<file path="src/rtl/hazard_scoreboard_if.sv">
// ID-stage hazard bus between the pipeline control (master) and the scoreboard (slave).
// Carries the ID instruction descriptor in and the stall/forward decisions out.
interface hazard_scoreboard_if #(
  parameter int DEPTH = 3,
  parameter int TW    = 3,
  parameter int CNT_W = 32
);
  localparam int SW = $clog2(DEPTH + 1);

  logic [4:0]       id_rs;
  logic [4:0]       id_rt;
  logic [TW-1:0]    id_tuse_rs;
  logic [TW-1:0]    id_tuse_rt;
  logic [4:0]       id_dst;
  logic             id_we;
  logic [TW-1:0]    id_tnew;
  logic             id_md_start;
  logic             id_md_div;
  logic             id_md_use;
  logic [DEPTH-1:0] stage_wr_ok;

  logic             stall;
  logic [SW-1:0]    fwd_id_rs;
  logic [SW-1:0]    fwd_id_rt;
  logic [SW-1:0]    fwd_ex_rs;
  logic [SW-1:0]    fwd_ex_rt;
  logic             md_busy;
  logic [CNT_W-1:0] stall_count;

  modport master (
    output id_rs, id_rt, id_tuse_rs, id_tuse_rt, id_dst, id_we, id_tnew,
           id_md_start, id_md_div, id_md_use, stage_wr_ok,
    input  stall, fwd_id_rs, fwd_id_rt, fwd_ex_rs, fwd_ex_rt, md_busy, stall_count
  );

  modport slave (
    input  id_rs, id_rt, id_tuse_rs, id_tuse_rt, id_dst, id_we, id_tnew,
           id_md_start, id_md_div, id_md_use, stage_wr_ok,
    output stall, fwd_id_rs, fwd_id_rt, fwd_ex_rs, fwd_ex_rt, md_busy, stall_count
  );
endinterface

</file>
<file path="src/rtl/hazard_scoreboard.sv">
// Tnew/Tuse hazard scoreboard: shadows the destination of every stage after ID,
// raises data and mult/div stalls, and picks the nearest ready forwarding source.
module hazard_scoreboard #(
  parameter int DEPTH      = 3,
  parameter int TW         = 3,
  parameter int MUL_CYCLES = 5,
  parameter int DIV_CYCLES = 10,
  parameter int CNT_W      = 32
) (
  input  logic              clk,
  input  logic              reset,
  hazard_scoreboard_if.slave bus
);
  localparam int SW     = $clog2(DEPTH + 1);
  localparam int MD_MAX = (MUL_CYCLES > DIV_CYCLES) ? MUL_CYCLES : DIV_CYCLES;
  localparam int MW     = $clog2(MD_MAX + 1);

  // Index i of each shadow array describes pipeline stage k = i+1.
  logic [4:0]       dst_q  [DEPTH];
  logic [4:0]       dst_d  [DEPTH];
  logic [TW-1:0]    tnew_q [DEPTH];
  logic [TW-1:0]    tnew_d [DEPTH];
  logic [DEPTH-1:0] we_q, we_d;
  logic [4:0]       ex_rs_q, ex_rs_d, ex_rt_q, ex_rt_d;
  logic [MW-1:0]    md_cnt_q, md_cnt_d;
  logic [CNT_W-1:0] stall_cnt_q, stall_cnt_d;

  logic [DEPTH-1:0] hit_id_rs, hit_id_rt, hit_ex_rs, hit_ex_rt;
  logic [DEPTH-1:0] data_hz;
  logic             data_stall, md_stall, md_busy, stall;
  logic [SW-1:0]    fwd_id_rs, fwd_id_rt, fwd_ex_rs, fwd_ex_rt;

  genvar gi;
  generate
    for (gi = 0; gi < DEPTH; gi++) begin : g_hit
      assign hit_id_rs[gi] = (bus.id_rs != 5'd0) && (bus.id_rs == dst_q[gi]) && we_q[gi];
      assign hit_id_rt[gi] = (bus.id_rt != 5'd0) && (bus.id_rt == dst_q[gi]) && we_q[gi];
      assign hit_ex_rs[gi] = (ex_rs_q != 5'd0) && (ex_rs_q == dst_q[gi]) && we_q[gi];
      assign hit_ex_rt[gi] = (ex_rt_q != 5'd0) && (ex_rt_q == dst_q[gi]) && we_q[gi];
      // Stalls look at every pending writer, whether or not it will actually commit.
      assign data_hz[gi] = (hit_id_rs[gi] && (bus.id_tuse_rs < tnew_q[gi])) ||
                           (hit_id_rt[gi] && (bus.id_tuse_rt < tnew_q[gi]));
    end
  endgenerate

  assign data_stall = |data_hz;
  assign md_busy    = (md_cnt_q != '0);
  assign md_stall   = (bus.id_md_use || bus.id_md_start) && md_busy;
  assign stall      = data_stall || md_stall;

  // Scan oldest to youngest so the youngest committing writer wins.
  always_comb begin
    fwd_id_rs = '0;
    fwd_id_rt = '0;
    fwd_ex_rs = '0;
    fwd_ex_rt = '0;
    for (int i = DEPTH - 1; i >= 0; i--) begin
      if (hit_id_rs[i] && bus.stage_wr_ok[i])
        fwd_id_rs = (tnew_q[i] == '0) ? SW'(i + 1) : '0;
      if (hit_id_rt[i] && bus.stage_wr_ok[i])
        fwd_id_rt = (tnew_q[i] == '0) ? SW'(i + 1) : '0;
    end
    for (int i = DEPTH - 1; i >= 1; i--) begin
      if (hit_ex_rs[i] && bus.stage_wr_ok[i])
        fwd_ex_rs = (tnew_q[i] == '0) ? SW'(i + 1) : '0;
      if (hit_ex_rt[i] && bus.stage_wr_ok[i])
        fwd_ex_rt = (tnew_q[i] == '0) ? SW'(i + 1) : '0;
    end
  end

  always_comb begin
    dst_d[0]  = stall ? 5'd0 : bus.id_dst;
    we_d[0]   = stall ? 1'b0 : bus.id_we;
    tnew_d[0] = stall ? '0 : bus.id_tnew;
    for (int i = 1; i < DEPTH; i++) begin
      dst_d[i]  = dst_q[i-1];
      we_d[i]   = we_q[i-1];
      tnew_d[i] = (tnew_q[i-1] == '0) ? '0 : tnew_q[i-1] - 1'b1;
    end
    ex_rs_d = stall ? 5'd0 : bus.id_rs;
    ex_rt_d = stall ? 5'd0 : bus.id_rt;
  end

  // A start held in ID by a stall must not begin counting until it really issues.
  always_comb begin
    md_cnt_d = md_cnt_q;
    if (bus.id_md_start && !stall)
      md_cnt_d = bus.id_md_div ? MW'(DIV_CYCLES) : MW'(MUL_CYCLES);
    else if (md_cnt_q != '0)
      md_cnt_d = md_cnt_q - 1'b1;
  end

  always_comb begin
    stall_cnt_d = stall_cnt_q;
    if (stall && !(&stall_cnt_q))
      stall_cnt_d = stall_cnt_q + 1'b1;
  end

  always_ff @(posedge clk or posedge reset) begin
    if (reset) begin
      for (int i = 0; i < DEPTH; i++) begin
        dst_q[i]  <= 5'd0;
        tnew_q[i] <= '0;
      end
      we_q        <= '0;
      ex_rs_q     <= 5'd0;
      ex_rt_q     <= 5'd0;
      md_cnt_q    <= '0;
      stall_cnt_q <= '0;
    end else begin
      for (int i = 0; i < DEPTH; i++) begin
        dst_q[i]  <= dst_d[i];
        tnew_q[i] <= tnew_d[i];
      end
      we_q        <= we_d;
      ex_rs_q     <= ex_rs_d;
      ex_rt_q     <= ex_rt_d;
      md_cnt_q    <= md_cnt_d;
      stall_cnt_q <= stall_cnt_d;
    end
  end

  assign bus.stall       = stall;
  assign bus.md_busy     = md_busy;
  assign bus.fwd_id_rs   = fwd_id_rs;
  assign bus.fwd_id_rt   = fwd_id_rt;
  assign bus.fwd_ex_rs   = fwd_ex_rs;
  assign bus.fwd_ex_rt   = fwd_ex_rt;
  assign bus.stall_count = stall_cnt_q;

endmodule

</file>
<file path="src/flat_wrapper.sv">
// flat-port wrapper written by rule: the top's interface ports become plain ports
module hazard_scoreboard_flat 
#(
  parameter int DEPTH      = 3,
  parameter int TW         = 3,
  parameter int MUL_CYCLES = 5,
  parameter int DIV_CYCLES = 10,
  parameter int CNT_W      = 32
)
  (clk, reset, bus_id_rs, bus_id_rt, bus_id_tuse_rs, bus_id_tuse_rt, bus_id_dst, bus_id_we, bus_id_tnew, bus_id_md_start, bus_id_md_div, bus_id_md_use, bus_stage_wr_ok, bus_stall, bus_fwd_id_rs, bus_fwd_id_rt, bus_fwd_ex_rs, bus_fwd_ex_rt, bus_md_busy, bus_stall_count);
  hazard_scoreboard_if #(.DEPTH(DEPTH), .TW(TW), .CNT_W(CNT_W)) bus_i ();
  input  logic clk;
  input  logic reset;
  input wire logic [$bits(bus_i.id_rs)-1:0] bus_id_rs;
  input wire logic [$bits(bus_i.id_rt)-1:0] bus_id_rt;
  input wire logic [$bits(bus_i.id_tuse_rs)-1:0] bus_id_tuse_rs;
  input wire logic [$bits(bus_i.id_tuse_rt)-1:0] bus_id_tuse_rt;
  input wire logic [$bits(bus_i.id_dst)-1:0] bus_id_dst;
  input wire logic [$bits(bus_i.id_we)-1:0] bus_id_we;
  input wire logic [$bits(bus_i.id_tnew)-1:0] bus_id_tnew;
  input wire logic [$bits(bus_i.id_md_start)-1:0] bus_id_md_start;
  input wire logic [$bits(bus_i.id_md_div)-1:0] bus_id_md_div;
  input wire logic [$bits(bus_i.id_md_use)-1:0] bus_id_md_use;
  input wire logic [$bits(bus_i.stage_wr_ok)-1:0] bus_stage_wr_ok;
  output wire logic [$bits(bus_i.stall)-1:0] bus_stall;
  output wire logic [$bits(bus_i.fwd_id_rs)-1:0] bus_fwd_id_rs;
  output wire logic [$bits(bus_i.fwd_id_rt)-1:0] bus_fwd_id_rt;
  output wire logic [$bits(bus_i.fwd_ex_rs)-1:0] bus_fwd_ex_rs;
  output wire logic [$bits(bus_i.fwd_ex_rt)-1:0] bus_fwd_ex_rt;
  output wire logic [$bits(bus_i.md_busy)-1:0] bus_md_busy;
  output wire logic [$bits(bus_i.stall_count)-1:0] bus_stall_count;
  assign bus_i.id_rs = bus_id_rs;
  assign bus_i.id_rt = bus_id_rt;
  assign bus_i.id_tuse_rs = bus_id_tuse_rs;
  assign bus_i.id_tuse_rt = bus_id_tuse_rt;
  assign bus_i.id_dst = bus_id_dst;
  assign bus_i.id_we = bus_id_we;
  assign bus_i.id_tnew = bus_id_tnew;
  assign bus_i.id_md_start = bus_id_md_start;
  assign bus_i.id_md_div = bus_id_md_div;
  assign bus_i.id_md_use = bus_id_md_use;
  assign bus_i.stage_wr_ok = bus_stage_wr_ok;
  assign bus_stall = bus_i.stall;
  assign bus_fwd_id_rs = bus_i.fwd_id_rs;
  assign bus_fwd_id_rt = bus_i.fwd_id_rt;
  assign bus_fwd_ex_rs = bus_i.fwd_ex_rs;
  assign bus_fwd_ex_rt = bus_i.fwd_ex_rt;
  assign bus_md_busy = bus_i.md_busy;
  assign bus_stall_count = bus_i.stall_count;
  hazard_scoreboard #(.DEPTH(DEPTH), .TW(TW), .MUL_CYCLES(MUL_CYCLES), .DIV_CYCLES(DIV_CYCLES), .CNT_W(CNT_W)) u_core (.clk(clk), .reset(reset), .bus(bus_i));
endmodule
</file>
<file path="config.mk">
export PLATFORM = ihp-sg13g2
export DESIGN_NAME = hazard_scoreboard_flat
export DESIGN_NICKNAME = d
export VERILOG_FILES = /design/src/rtl/hazard_scoreboard_if.sv /design/src/rtl/hazard_scoreboard.sv /design/src/flat_wrapper.sv
export SDC_FILE = /design/constraint.sdc
export NUM_CORES = 1
export LEC_CHECK = 0
export ABC_AREA = 1
export BUFFER_PORTS_ARGS = -buffer_cell sg13g2_buf_4
export CAP_MARGIN = 15
export CELL_PAD_IN_SITES_DETAIL_PLACEMENT = 1
export CELL_PAD_IN_SITES_GLOBAL_PLACEMENT = 1
export CORE_MARGIN = 35
export CORE_UTILIZATION = 48
export DETAILED_ROUTE_END_ITERATION = 16
export HOLD_SLACK_MARGIN = 0.15
export PLACE_DENSITY = 0.95
export SETUP_SLACK_MARGIN = 0.3
export SLEW_MARGIN = 20
export SYNTH_ARGS = -nofsm -noshare
export SYNTH_HDL_FRONTEND = slang
export SYNTH_SLANG_ARGS = --single-unit
</file>
<file path="constraint.sdc">
create_clock -name clk -period 5.15 [get_ports clk]
set_input_delay 0.2575 -clock clk [delete_from_list [all_inputs] [get_ports clk]]
set_output_delay 0.2575 -clock clk [all_outputs]
set_load 0.02 [all_outputs]
</file>
Word level (Yosys, flattened, before mapping)

Index checks and enable logic that the tools add are counted.

Bits in registers: 73
Bits of input ports: 33
Output and inout port bits: 42
Word-level logic and storage cells: 111

$add $sub $neg: 4
$lt $le $gt $ge: 6
Equal/unequal tests: 10
Muxes and demuxes: 23
Reduce and logical (&&, ||, !) cells: 57

Operator list:

| operator                | count |
|---|---|
| $eq A5 B5 Y1            | 10 |
| $logic_and A1 B1 Y1     | 39 |
| $add A32 B1 Y32 const B | 1 |
| $reduce_and A32 Y1      | 1 |
| $mux W2                 | 12 |
| $reduce_bool A5 Y1      | 4 |
| $lt A3 B3 Y1            | 6 |
| $mux W5                 | 3 |
| $mux W4                 | 3 |
| $logic_not A3 Y1        | 3 |
| $mux W3                 | 3 |
| $sub A3 B1 Y3 const B   | 2 |
| $logic_or A1 B1 Y1      | 5 |
| $reduce_bool A4 Y1      | 1 |
| $sub A4 B1 Y4 const B   | 1 |
| $reduce_or A3 Y1        | 1 |
| $logic_not A1 Y1        | 2 |
| $mux W1                 | 2 |
| $reduce_bool A2 Y1      | 1 |

Logic depth before layout (Yosys ltp)

Gate-level depths: netlist of the first run.

Depth in word-level cells: 10
Depth in mapped cells: 15
Gate-level depth less buffers: 15

Least setup slack after synthesis of the first run

OpenSTA, ideal clock, no wires.

Path type: flip-flop to flip-flop
From: register u_core.stall_cnt_q[0] (netlist: u_core.bus.stall_count[0])
To: register u_core.stall_cnt_q[28] (netlist: u_core.bus.stall_count[28])
Library setup time: 0.120 ns
Data arrival time: 2.460 ns
Required time: 5.030 ns
Path slack: 2.570 ns
Stages on the path, launching flop included: 16
Path buffers: 2
Clock period less this slack: 2.580 ns
Cells stage by stage: dfrbpq_1 -> nand3_1 -> nor3_2 -> nand4_1 -> nor3_2 -> nand4_1 -> nor3_2 -> nand4_1 -> nor3_2 -> nand4_1 -> nor3_2 -> nand4_1 -> buf_4 -> buf_8 -> nand3_1 -> nand2_1

Longest elaborated chain between the ends: 3
Elaborated cells on any way between the ends: 4
Those cells by class: add/sub: 1; reduce/logical: 3

Ends and longest elaborated chain:

| element                                                 | RTL line                 | source |
|---|---|---|
| start: declaration                                      | hazard_scoreboard.sv:26  | `logic [CNT_W-1:0] stall_cnt_q, stall_cnt_d;` |
| start signal: assignment                                | hazard_scoreboard.sv:119 | `stall_cnt_q <= stall_cnt_d;` |
| branches (longest 3 deep; another with $add A32 B1 Y32) | --                       |  |

Several ways; the timed one is not identified.
A chain may end at the register's enable or synchronous reset.

Final worst setup path of the first run

Ends and elaborated chain as after synthesis.

==> parameters.txt, run 1 <==
Parameter                              Value

Job
  Max-cap check violation count    0

Setup path
  Crit Path Max Fanout    8
  Data required time at the worst endpoint    5.37 ns
  Number of cells on the worst reg-to-reg path    16
  Delay of the slowest critical-path stage    0.28 ns
  Worst setup path class    flop to flop
  Arrival time of data at the critical path endpoint    3.71 ns
  Cells along the critical path    nand3_1 -> nor3_2 -> nand4_1 -> nor3_2 -> nand4_1 -> nor3_2 -> nand4_1 -> nor3_2 -> nand4_1 -> nor3_2 -> nand4_1 -> nand2_2 -> buf_1 -> buf_1 -> nand2_1 -> nand2_1
  Top Family by Delay on Critical Path    simple AND/OR/NAND/NOR gates
  Cell with the largest stage delay on the worst path    nand4_1
  Setup crit start kind    flop
  Total buffers and inverters traversed by the critical path    2
  Critical Path End Type    flop
  Critical Path Stages    16

Floorplanning
  Core Rows    32
  DIE AREA    38300 sq um
  Core box area    15200 sq um
  Number of well taps    0
  Top Ports    75
  Starting utilization of the core area    0.500
  Die span in y    196 um
  X dimension of the die    196 um

Yosys
  Biggest area contributors in the synthesized netlist    dfrbpq_1 (47%), nand2_1 (8.9%), inv_1 (5.4%)
  Post-Synthesis Cells    524
  Yosys warning count    1
  Leading area contributor after synthesis    dfrbpq_1
  Unique masters post-synth    27
  Post-Synthesis Net Count    557
  Dominant synthesized flop cell    dfrbpq_1
  Sequential-to-total area share from yosys stat    0.472
  Flops & latches, synth    73
  Top cell type's share of synthesized area    0.472
  Post-synth design cell area    7580 sq um
  Post-Synthesis Mean Instance Area    14.5 sq um

Layout
  Count of non-filler cells in the finished layout    647
  Synth-to-layout area growth    22.5%
  Most frequent standard cell in the layout excluding fill and tap cells    nand2_1
  Final #Nets    675
  Fraction of layout cells with a size suffix above 1    0.159
  Inserted Diodes    0
  Fillcell total    1050
  Most frequent cells in the layout    nand2_1 (93), inv_1 (82), buf_4 (75), dfrbpq_1 (73), nand3_1 (45)

Clock tree
  CTS Root Buffer Type    buf_4
  Number of instances resized during post-cts repair    0
  Hold bufs inserted after CTS    14
  Sinks on the clock net    73
  Number of buffers on the longest clock path    2
  CTS tree    built
  Buffers inserted during post-CTS setup optimization    0
  Clock edge transition at the registers on the reported setup and hold paths    0.03 ns
  Insertion delay of the later-clocked pin in the worst-skew pair    0.34 ns
  CTS H-tree lvls    4
  Total CTS buffers    17

Timing
  Final Hold Violating Endpoints    0
  Unrepaired setup endpoints after global routing    no
  Highest achievable clock rate    286 MHz
  Final Skew    0.00287 ns
  Setup TNS Final    0 ns
  Final number of setup-violating endpoints    0
  Minimum clock period    3.50 ns
  Final worst-path cycle share    0.679
  Worst relative slew slack    0.857
  Max Transition Viols Final    0
  Least-Margin Pin Slew    0.359 ns
  Number of max-fanout violations in the final report    1

Route
  Number of vias in the routed layout    4040
  Via density per instance    6.24
  Post-detailed-route count of antenna-violating nets    0
  Final wirelength    19.5 mm
  Post-detailed-route wirelength per cell    30.1 um
  Post-detailed-route DRC marker count    0
  Drt pass-1 iters    4
  Violation count after the first detailed-route iteration    273

Min path
  Cell depth of the worst hold path    3
  Worst min-delay path class    input port to flop

GRT
  Wire length of the first global-routing pass    29.7 mm
  Total congestion overflow after global routing    0
  Initial antenna violation count    0
  Pin count of the biggest net entering global routing    17
  GR Util All Layers    0.0672
  Via count of the first global-routing pass    4154

Place
  Port Buf Inserts    74
  Cell Count Post-Placement    609
  Hpwl dp    15.5 mm
  Last weighted congestion value of the routability-driven placer    0.531

Power and ir drop
  LEAKAGE    348 nW
  Total power after layout    0.00177 W
  Worst-case vdd ir drop    7.77 mV
  Pwr/cell area    191 nW/um^2

Run status
  Violated checks    fanout limit
  Run status    finished, violations left
-- kinds of logic (layout without fill, tap and decap cells) --
logic type,after synthesis,after routing,share of synthesized area
xor+xnor,32,32,0.0613
simple gates,256,256,0.288
buf+inv,92,215,0.0842
compound gates,71,71,0.0944
flops,73,73,0.472
-- sequential cells by signal, indices dropped and copies added, names as in the netlist --
| name | cells |
|---|---|
| u_core.bus.stall_count | 32 |
| u_core.dst_d | 10 |
| u_core.tnew_q | 9 |
| u_core.dst_q | 5 |
| u_core.ex_rs_q | 5 |
| u_core.ex_rt_q | 5 |
| u_core.md_cnt_q | 4 |
| u_core.we_q | 3 |
-- layer usage --
layer	wire length, um	share of wire	track usage	up-vias
Metal3	8010	0.41	0.0979	118
Metal5	3	0.00015	0	-
Metal2	10700	0.55	0.179	1888
Metal1	-	-	-	2032
Metal4	779	0.040	0.000782	2
-- final timing paths --
kind	start	to	slack (ns)
setup / recovery	u_core.bus.stall_count[0]	u_core.bus.stall_count[28]	1.65
hold / removal	bus_id_rs[1]	u_core.ex_rs_q[1]	0.18
setup reg to reg	u_core.bus.stall_count[0]	u_core.bus.stall_count[28]	1.65
hold reg to reg	u_core.we_q[0]	u_core.we_q[1]	0.23
max in group asynchronous	reset	u_core.bus.stall_count[7]	4.08
min in group asynchronous	reset	u_core.md_cnt_q[3]	0.27
-- cell type report --
class | instances | area [sq um] | share of cell area
clock inverters | 7 | 38.1 | 0.00410
flip-flops and latches | 73 | 3580 | 0.385
repair buffers | 115 | 1500 | 0.161
inverters | 76 | 419 | 0.0451
multi-input cells | 359 | 3370 | 0.362
clock buffers | 17 | 392 | 0.0422
-- power breakdown --
part	internal (W)	total (W)	switching [W]
Combinational	0.000150	0.000383	0.000233
Clock	0.000238	0.000396	0.000157
Sequential	0.000912	0.000992	0.0000795
-- metrics by stage --
step / hold WS (ns) / utilization / instance area [sq um] / setup slack [ns]
floorplan: 0.191 / - / 7580 / 2.57
detailed placement: 0.221 / 0.570 / 8630 / 1.80
finish: 0.181 / 0.613 / 9290 / 1.65
CTS: 0.166 / 0.613 / 9290 / 1.71
global placement: 0.214 / 0.570 / 8630 / 2.13
global route: 0.164 / 0.613 / 9290 / 1.30
-- worst min-delay path: cells and delay by family --
family / cells / cell delay, ns
buf+inv: 2 / 0.17
simple gates: 1 / 0.06
-- cells in the mapped netlist, drive strengths merged (8+ instances only) --
cell	n
a21oi	10
a22oi	28
buf	16
dfrbpq	73
inv	76
nand2	99
nand2b	8
nand3	45
nand4	17
nor2	42
nor2b	20
nor3	14
o21ai	29
xnor2	13
xor2	19
(Power assumes the default switching activity.)
==> inputs of run 2 (changes only) <==
--- a/config.mk
+++ b/config.mk
@@ -11,10 +11,10 @@
 export CELL_PAD_IN_SITES_DETAIL_PLACEMENT = 1
 export CELL_PAD_IN_SITES_GLOBAL_PLACEMENT = 1
 export CORE_MARGIN = 35
-export CORE_UTILIZATION = 48
+export CORE_UTILIZATION = 44
 export DETAILED_ROUTE_END_ITERATION = 16
 export HOLD_SLACK_MARGIN = 0.15
-export PLACE_DENSITY = 0.95
+export PLACE_DENSITY = 0.9
 export SETUP_SLACK_MARGIN = 0.3
 export SLEW_MARGIN = 20
 export SYNTH_ARGS = -nofsm -noshare
==> constraint.sdc (replaced) <==
create_clock -name clk -period 3.6 [get_ports clk]
set_input_delay 0.18 -clock clk [delete_from_list [all_inputs] [get_ports clk]]
set_output_delay 0.18 -clock clk [all_outputs]
set_load 0.02 [all_outputs]
==> parameters.txt, run 2 (synthesis results as in run 1) <==
Parameter                              Value

Run status
  Run status    finished, violations left
  Violated checks    fanout limit

Route
  Wire length on Metal3    7.96 mm
  Violation count after the first detailed-route iteration    243
  Post-detailed-route wirelength per cell    29.5 um
  Wire length on Metal2    11.1 mm
  Number of vias in the routed layout    4165
  Routed wire length on Metal4    977 um
  Via density per instance    6.14
  Final wirelength    20.0 mm
  Post-detailed-route DRC marker count    0
  Drt pass-1 iters    4
  Post-detailed-route count of antenna-violating nets    0

Place
  Standard cell area after detailed placement    8630 sq um
  Port Buf Inserts    74
  Hpwl dp    15.3 mm
  Last weighted congestion value of the routability-driven placer    0.527
  Setup slack at placement    0.406 ns

Job
  Max-cap check violation count    0

Floorplanning
  Die span in y    201 um
  Starting utilization of the core area    0.464
  Top Ports    75
  DIE AREA    40500 sq um
  Number of well taps    0
  Core box area    16300 sq um
  X dimension of the die    201 um
  Core Rows    33

Power and ir drop
  Clock power frac    0.223
  Pwr/cell area    263 nW/um^2
  Psw    0.000655 W
  Switching power as a share of total power    0.260
  Combinational share of power    0.217
  Flop pwr share    0.561
  Cell-internal power    0.00187 W
  LEAKAGE    403 nW
  Worst-case vdd ir drop    4.20 mV

Timing
  Final Hold Violating Endpoints    0
  Number of max-fanout violations in the final report    1
  Max Transition Viols Final    0
  Post-layout worst setup margin    0.199 ns
  Final number of setup-violating endpoints    0
  Final Skew    0.00807 ns
  Minimum clock period    3.40 ns
  Setup TNS Final    0 ns
  Least-Margin Pin Slew    0.379 ns
  Worst relative slew slack    0.849
  Final worst-path cycle share    0.945
  Highest achievable clock rate    294 MHz

Setup path
  Setup crit start kind    flop
  Crit path top cell by count    buf_1
  Data required time at the worst endpoint    3.82 ns
  Worst setup startpoint    u_core.bus.stall_count[0]
  Critical Path End Type    flop
  Worst setup path class    flop to flop
  Beginning of the worst register-to-register path    u_core.bus.stall_count[0]
  Delay of the slowest critical-path stage    0.33 ns
  Crit Path Max Fanout    6
  Arrival time of data at the critical path endpoint    3.62 ns
  Cell with the largest stage delay on the worst path    nand4_1

Min path
  Worst min-delay path class    input port to async pin

Layout
  Final #Nets    706
  Synth-to-layout area growth    26.5%
  Fraction of layout cells with a size suffix above 1    0.156
  Most frequent cells in the layout    nand2_1 (93), inv_1 (82), buf_4 (76), dfrbpq_1 (73), buf_1 (48)
  Final Core Density    0.587
  Inserted Diodes    0
  Non-Filler Cell Area, Final    9590 sq um
  Most frequent standard cell in the layout excluding fill and tap cells    nand2_1
  Flip-flop count of the largest register after layout    32

Clock tree
  Insertion delay of the later-clocked pin in the worst-skew pair    0.34 ns
  CTS Root Buffer Type    buf_4
  CTS tree    built
  CTS H-tree lvls    4
  Sinks on the clock net    73
  Clock edge transition at the registers on the reported setup and hold paths    0.04 ns
  Number of buffers on the longest clock path    2
  Total CTS buffers    17

GRT
  Total congestion overflow after global routing    0
  GR Util All Layers    0.0632
  Via count of the first global-routing pass    4063
  Wire length of the first global-routing pass    29.0 mm
  Pin count of the biggest net entering global routing    17
  Initial antenna violation count    0
[run 2: changes by cell type in the layout (fill, tap and decap cells not counted), sizes merged]
cell	change
dlygate4sd3	+7
buf	+24
[run 2: critical path, delay by kind of cell, from the launching register on]
kind	cells	cell delay (ns)
and+or+nand+nor	10	1.70
buffers and inverters	17	1.23
DFF	1	0.24
AOI/OAI and AO/OA	1	0.09
[run 2: cell type report]
cell class / count / area, sq um
clock buffer: 17 / 392
clock inverter: 7 / 38.1
fill: 1149 / 6760
inverter: 76 / 419
multi-input combinational: 359 / 3370
sequential: 73 / 3580
timing repair buffer: 146 / 1800
[run 2: what timing repair did]
action | 4_1_cts | 5_1_grt
hold buffers | 21 | 0
endpoints found under the hold margin | 23 | 0
gates resized for setup | 0 | 1
setup buffers | 0 | 25
setup endpoints to repair | 0 | 31
[run 2: layer usage]
layer   part of all wire  GRT usage  vias up
Metal1                 -          -     2092
Metal2              0.55      0.169     1931
Metal3              0.40     0.0922      142
Metal4             0.049          0        0
Metal5                 0          0        -
[run 2: worst paths after layout]
| check | end | slack [ns] | cells after the start |
|---|---|---|---|
| max | u_core.bus.stall_count[19] | 0.20 | 28 |
| min | u_core.tnew_q[4] | 0.17 | 2 |
| max reg2reg | u_core.bus.stall_count[19] | 0.20 | 28 |
| min reg2reg | u_core.we_q[1] | 0.22 | 0 |
| max in group asynchronous | u_core.ex_rs_q[3] | 2.46 | 6 |
| min in group clk | u_core.we_q[1] | 0.22 | 0 |
[run 2: power groups by stage]
stage / Combinational [W] / Sequential, W / Clock [W]
after global routing: 0.000607 / 0.00143 / 0.000601
after detailed placement: 0.000528 / 0.00143 / 0
after CTS: 0.000548 / 0.00141 / 0.000566
after global placement: 0.000502 / 0.00142 / 0
final: 0.000547 / 0.00141 / 0.000561
after floorplan: 0.000348 / 0.00140 / 0
[run 2: stage by stage]
stage / std cells / total power [W] / hold slack (ns)
global route: 678 / 0.00264 / 0.156
global placement: 608 / 0.00192 / 0.219
finish: 678 / 0.00252 / 0.166
floorplan: 524 / 0.00175 / 0.191
detailed placement: 608 / 0.00195 / 0.220
CTS: 653 / 0.00253 / 0.163
==> inputs of run 3 (changes only) <==
--- a/config.mk
+++ b/config.mk
@@ -15,6 +15,7 @@
 export DETAILED_ROUTE_END_ITERATION = 16
 export HOLD_SLACK_MARGIN = 0.15
 export PLACE_DENSITY = 0.9
+export REMOVE_ABC_BUFFERS = 1
 export SETUP_SLACK_MARGIN = 0.3
 export SLEW_MARGIN = 20
 export SYNTH_ARGS = -nofsm -noshare
==> parameters.txt, run 3 (synthesis results as in run 1) <==
Parameter                              Value

Route
  Post-detailed-route wirelength per cell    29.2 um
  Number of vias in the routed layout    4039
  Post-detailed-route count of antenna-violating nets    0
  Drt pass-1 iters    5
  Via density per instance    6.07
  Final wirelength    19.4 mm
  Post-detailed-route DRC marker count    0
  Violation count after the first detailed-route iteration    204

Timing
  Highest achievable clock rate    321 MHz
  Final Skew    0.00372 ns
  Least-Margin Pin Slew    0.389 ns
  Final number of setup-violating endpoints    0
  Worst relative slew slack    0.845
  Number of max-fanout violations in the final report    1
  Final Hold Violating Endpoints    0
  Minimum clock period    3.11 ns
  Max Transition Viols Final    0
  Unrepaired setup endpoints after global routing    no
  Worst-case hold slack    0.227 ns
  Post-layout worst setup margin    0.488 ns
  Final worst-path cycle share    0.864

Run status
  Violated checks    fanout limit
  Run status    finished, violations left

Setup path
  Arrival time of data at the critical path endpoint    3.33 ns
  Number of cells on the worst reg-to-reg path    18
  Setup crit start kind    flop
  Data required time at the worst endpoint    3.82 ns
  Crit Path Max Fanout    8
  Worst setup path class    flop to flop
  Critical Path End Type    flop

Floorplanning
  Core box area    16300 sq um
  Core Rows    33
  Die span in y    201 um
  DIE AREA    40500 sq um
  Starting utilization of the core area    0.464
  Top Ports    75
  X dimension of the die    201 um
  Number of well taps    0

Clock tree
  Sinks on the clock net    73
  Total CTS buffers    17
  Clock edge transition at the registers on the reported setup and hold paths    0.03 ns
  Number of buffers on the longest clock path    2
  CTS Root Buffer Type    buf_4
  CTS H-tree lvls    4
  CTS tree    built
  Insertion delay of the later-clocked pin in the worst-skew pair    0.34 ns

Layout
  Count of non-filler cells in the finished layout    665
  Most frequent cells in the layout    nand2_1 (93), inv_1 (82), buf_4 (76), dfrbpq_1 (73), nand3_1 (45)
  Fraction of layout cells with a size suffix above 1    0.156
  Combined area of the multi-input logic cells    3370 sq um
  Flip-flop count of the largest register after layout    32
  Synth-to-layout area growth    25.3%
  Final #Nets    693
  Inserted Diodes    0
  Sequential cell area    3580 sq um
  Most frequent standard cell in the layout excluding fill and tap cells    nand2_1
  Fillcell total    1145

GRT
  Via count of the first global-routing pass    4191
  Total congestion overflow after global routing    0
  Pin count of the biggest net entering global routing    17
  GR Util All Layers    0.0649
  Wire length of the first global-routing pass    29.8 mm
  Initial antenna violation count    0

Min path
  Cell depth of the worst hold path    0
  Worst min-delay path class    flop to flop

Place
  Setup slack at placement    0.431 ns
  Last weighted congestion value of the routability-driven placer    0.525
  Cell Count Post-Placement    610
  Port Buf Inserts    74
  Hpwl dp    15.4 mm

Job
  Max-cap check violation count    0

Power and ir drop
  Pwr/cell area    266 nW/um^2
  Worst-case vdd ir drop    5.01 mV
  LEAKAGE    412 nW
[run 3: cell types whose count changed in the layout (fill, tap and decap cells not counted)]
cell and change:
buf_2 -2, buf_1 -12, dlygate4sd3_1 +1
[run 3: routing by layer]
metal,vias to the layer above,part of all wire,global-route usage,wire [um]
Metal2,1873,0.56,0.169,10800
Metal3,102,0.41,0.0955,7930
Metal1,2064,-,-,-
Metal5,-,0,0,0
Metal4,0,0.034,0.00350,668
[run 3: what timing repair did]
action / CTS / global route
gates resized for setup: 0 / 0
hold buffers: 22 / 0
setup endpoints to repair: 0 / 31
setup buffers: 0 / 9
endpoints found under the hold margin: 27 / 0
[run 3: per-stage QoR]
| step | setup TNS (ns) | cell area (sq um) | util | total power (W) |
|---|---|---|---|---|
| global placement | 0 | 8640 | 0.529 | 0.00192 |
| CTS | 0 | 9430 | 0.577 | 0.00253 |
| floorplan | -3.32 | 7360 | - | 0.00171 |
| global route | 0 | 9500 | 0.581 | 0.00264 |
| detailed placement | 0 | 8640 | 0.529 | 0.00195 |
| finish | 0 | 9500 | 0.581 | 0.00252 |
[run 3: final cells by class]
| class | count | share of cell area |
|---|---|---|
| flip-flops and latches | 73 | 0.376 |
| repair buffers | 133 | 0.180 |
| clock inverters | 7 | 0.00401 |
| clock buffers | 17 | 0.0412 |
| inverters | 76 | 0.0441 |
| multi-input cells | 359 | 0.354 |
[run 3: path summary, 6_finish.rpt]
check                                           from                    endpoint  slack (ns)
min                                   u_core.we_q[0]              u_core.we_q[1]        0.23
min reg2reg                           u_core.we_q[0]              u_core.we_q[1]        0.23
max in group asynchronous                      reset   u_core.bus.stall_count[5]        2.14
max                        u_core.bus.stall_count[0]   u_core.bus.stall_count[4]        0.49
max reg2reg                u_core.bus.stall_count[0]   u_core.bus.stall_count[4]        0.49
min in group asynchronous                      reset  u_core.bus.stall_count[29]        0.53
[run 3: power breakdown]
| group | internal, W | switching, W | total [W] |
|---|---|---|---|
| registers | 0.00131 | 0.000114 | 0.00142 |
| clock network | 0.000341 | 0.000220 | 0.000561 |
| logic | 0.000220 | 0.000324 | 0.000543 |
[run 3: worst max-delay path, stage by stage, from the launching register on]
cell and delay, ns:
dfrbpq_1 0.25, nand3_1 0.15, nor3_2 0.14, nand4_1 0.20, nor3_2 0.14, nand4_1 0.25, nor3_2 0.21, nand4_1 0.24
nor3_2 0.19, nand4_1 0.16, buf_4 0.11, nor3_2 0.17, nand4_1 0.13, buf_1 0.14, buf_1 0.15, buf_1 0.17
nand2_1 0.07, nand2_1 0.06, nand2_1 0.04
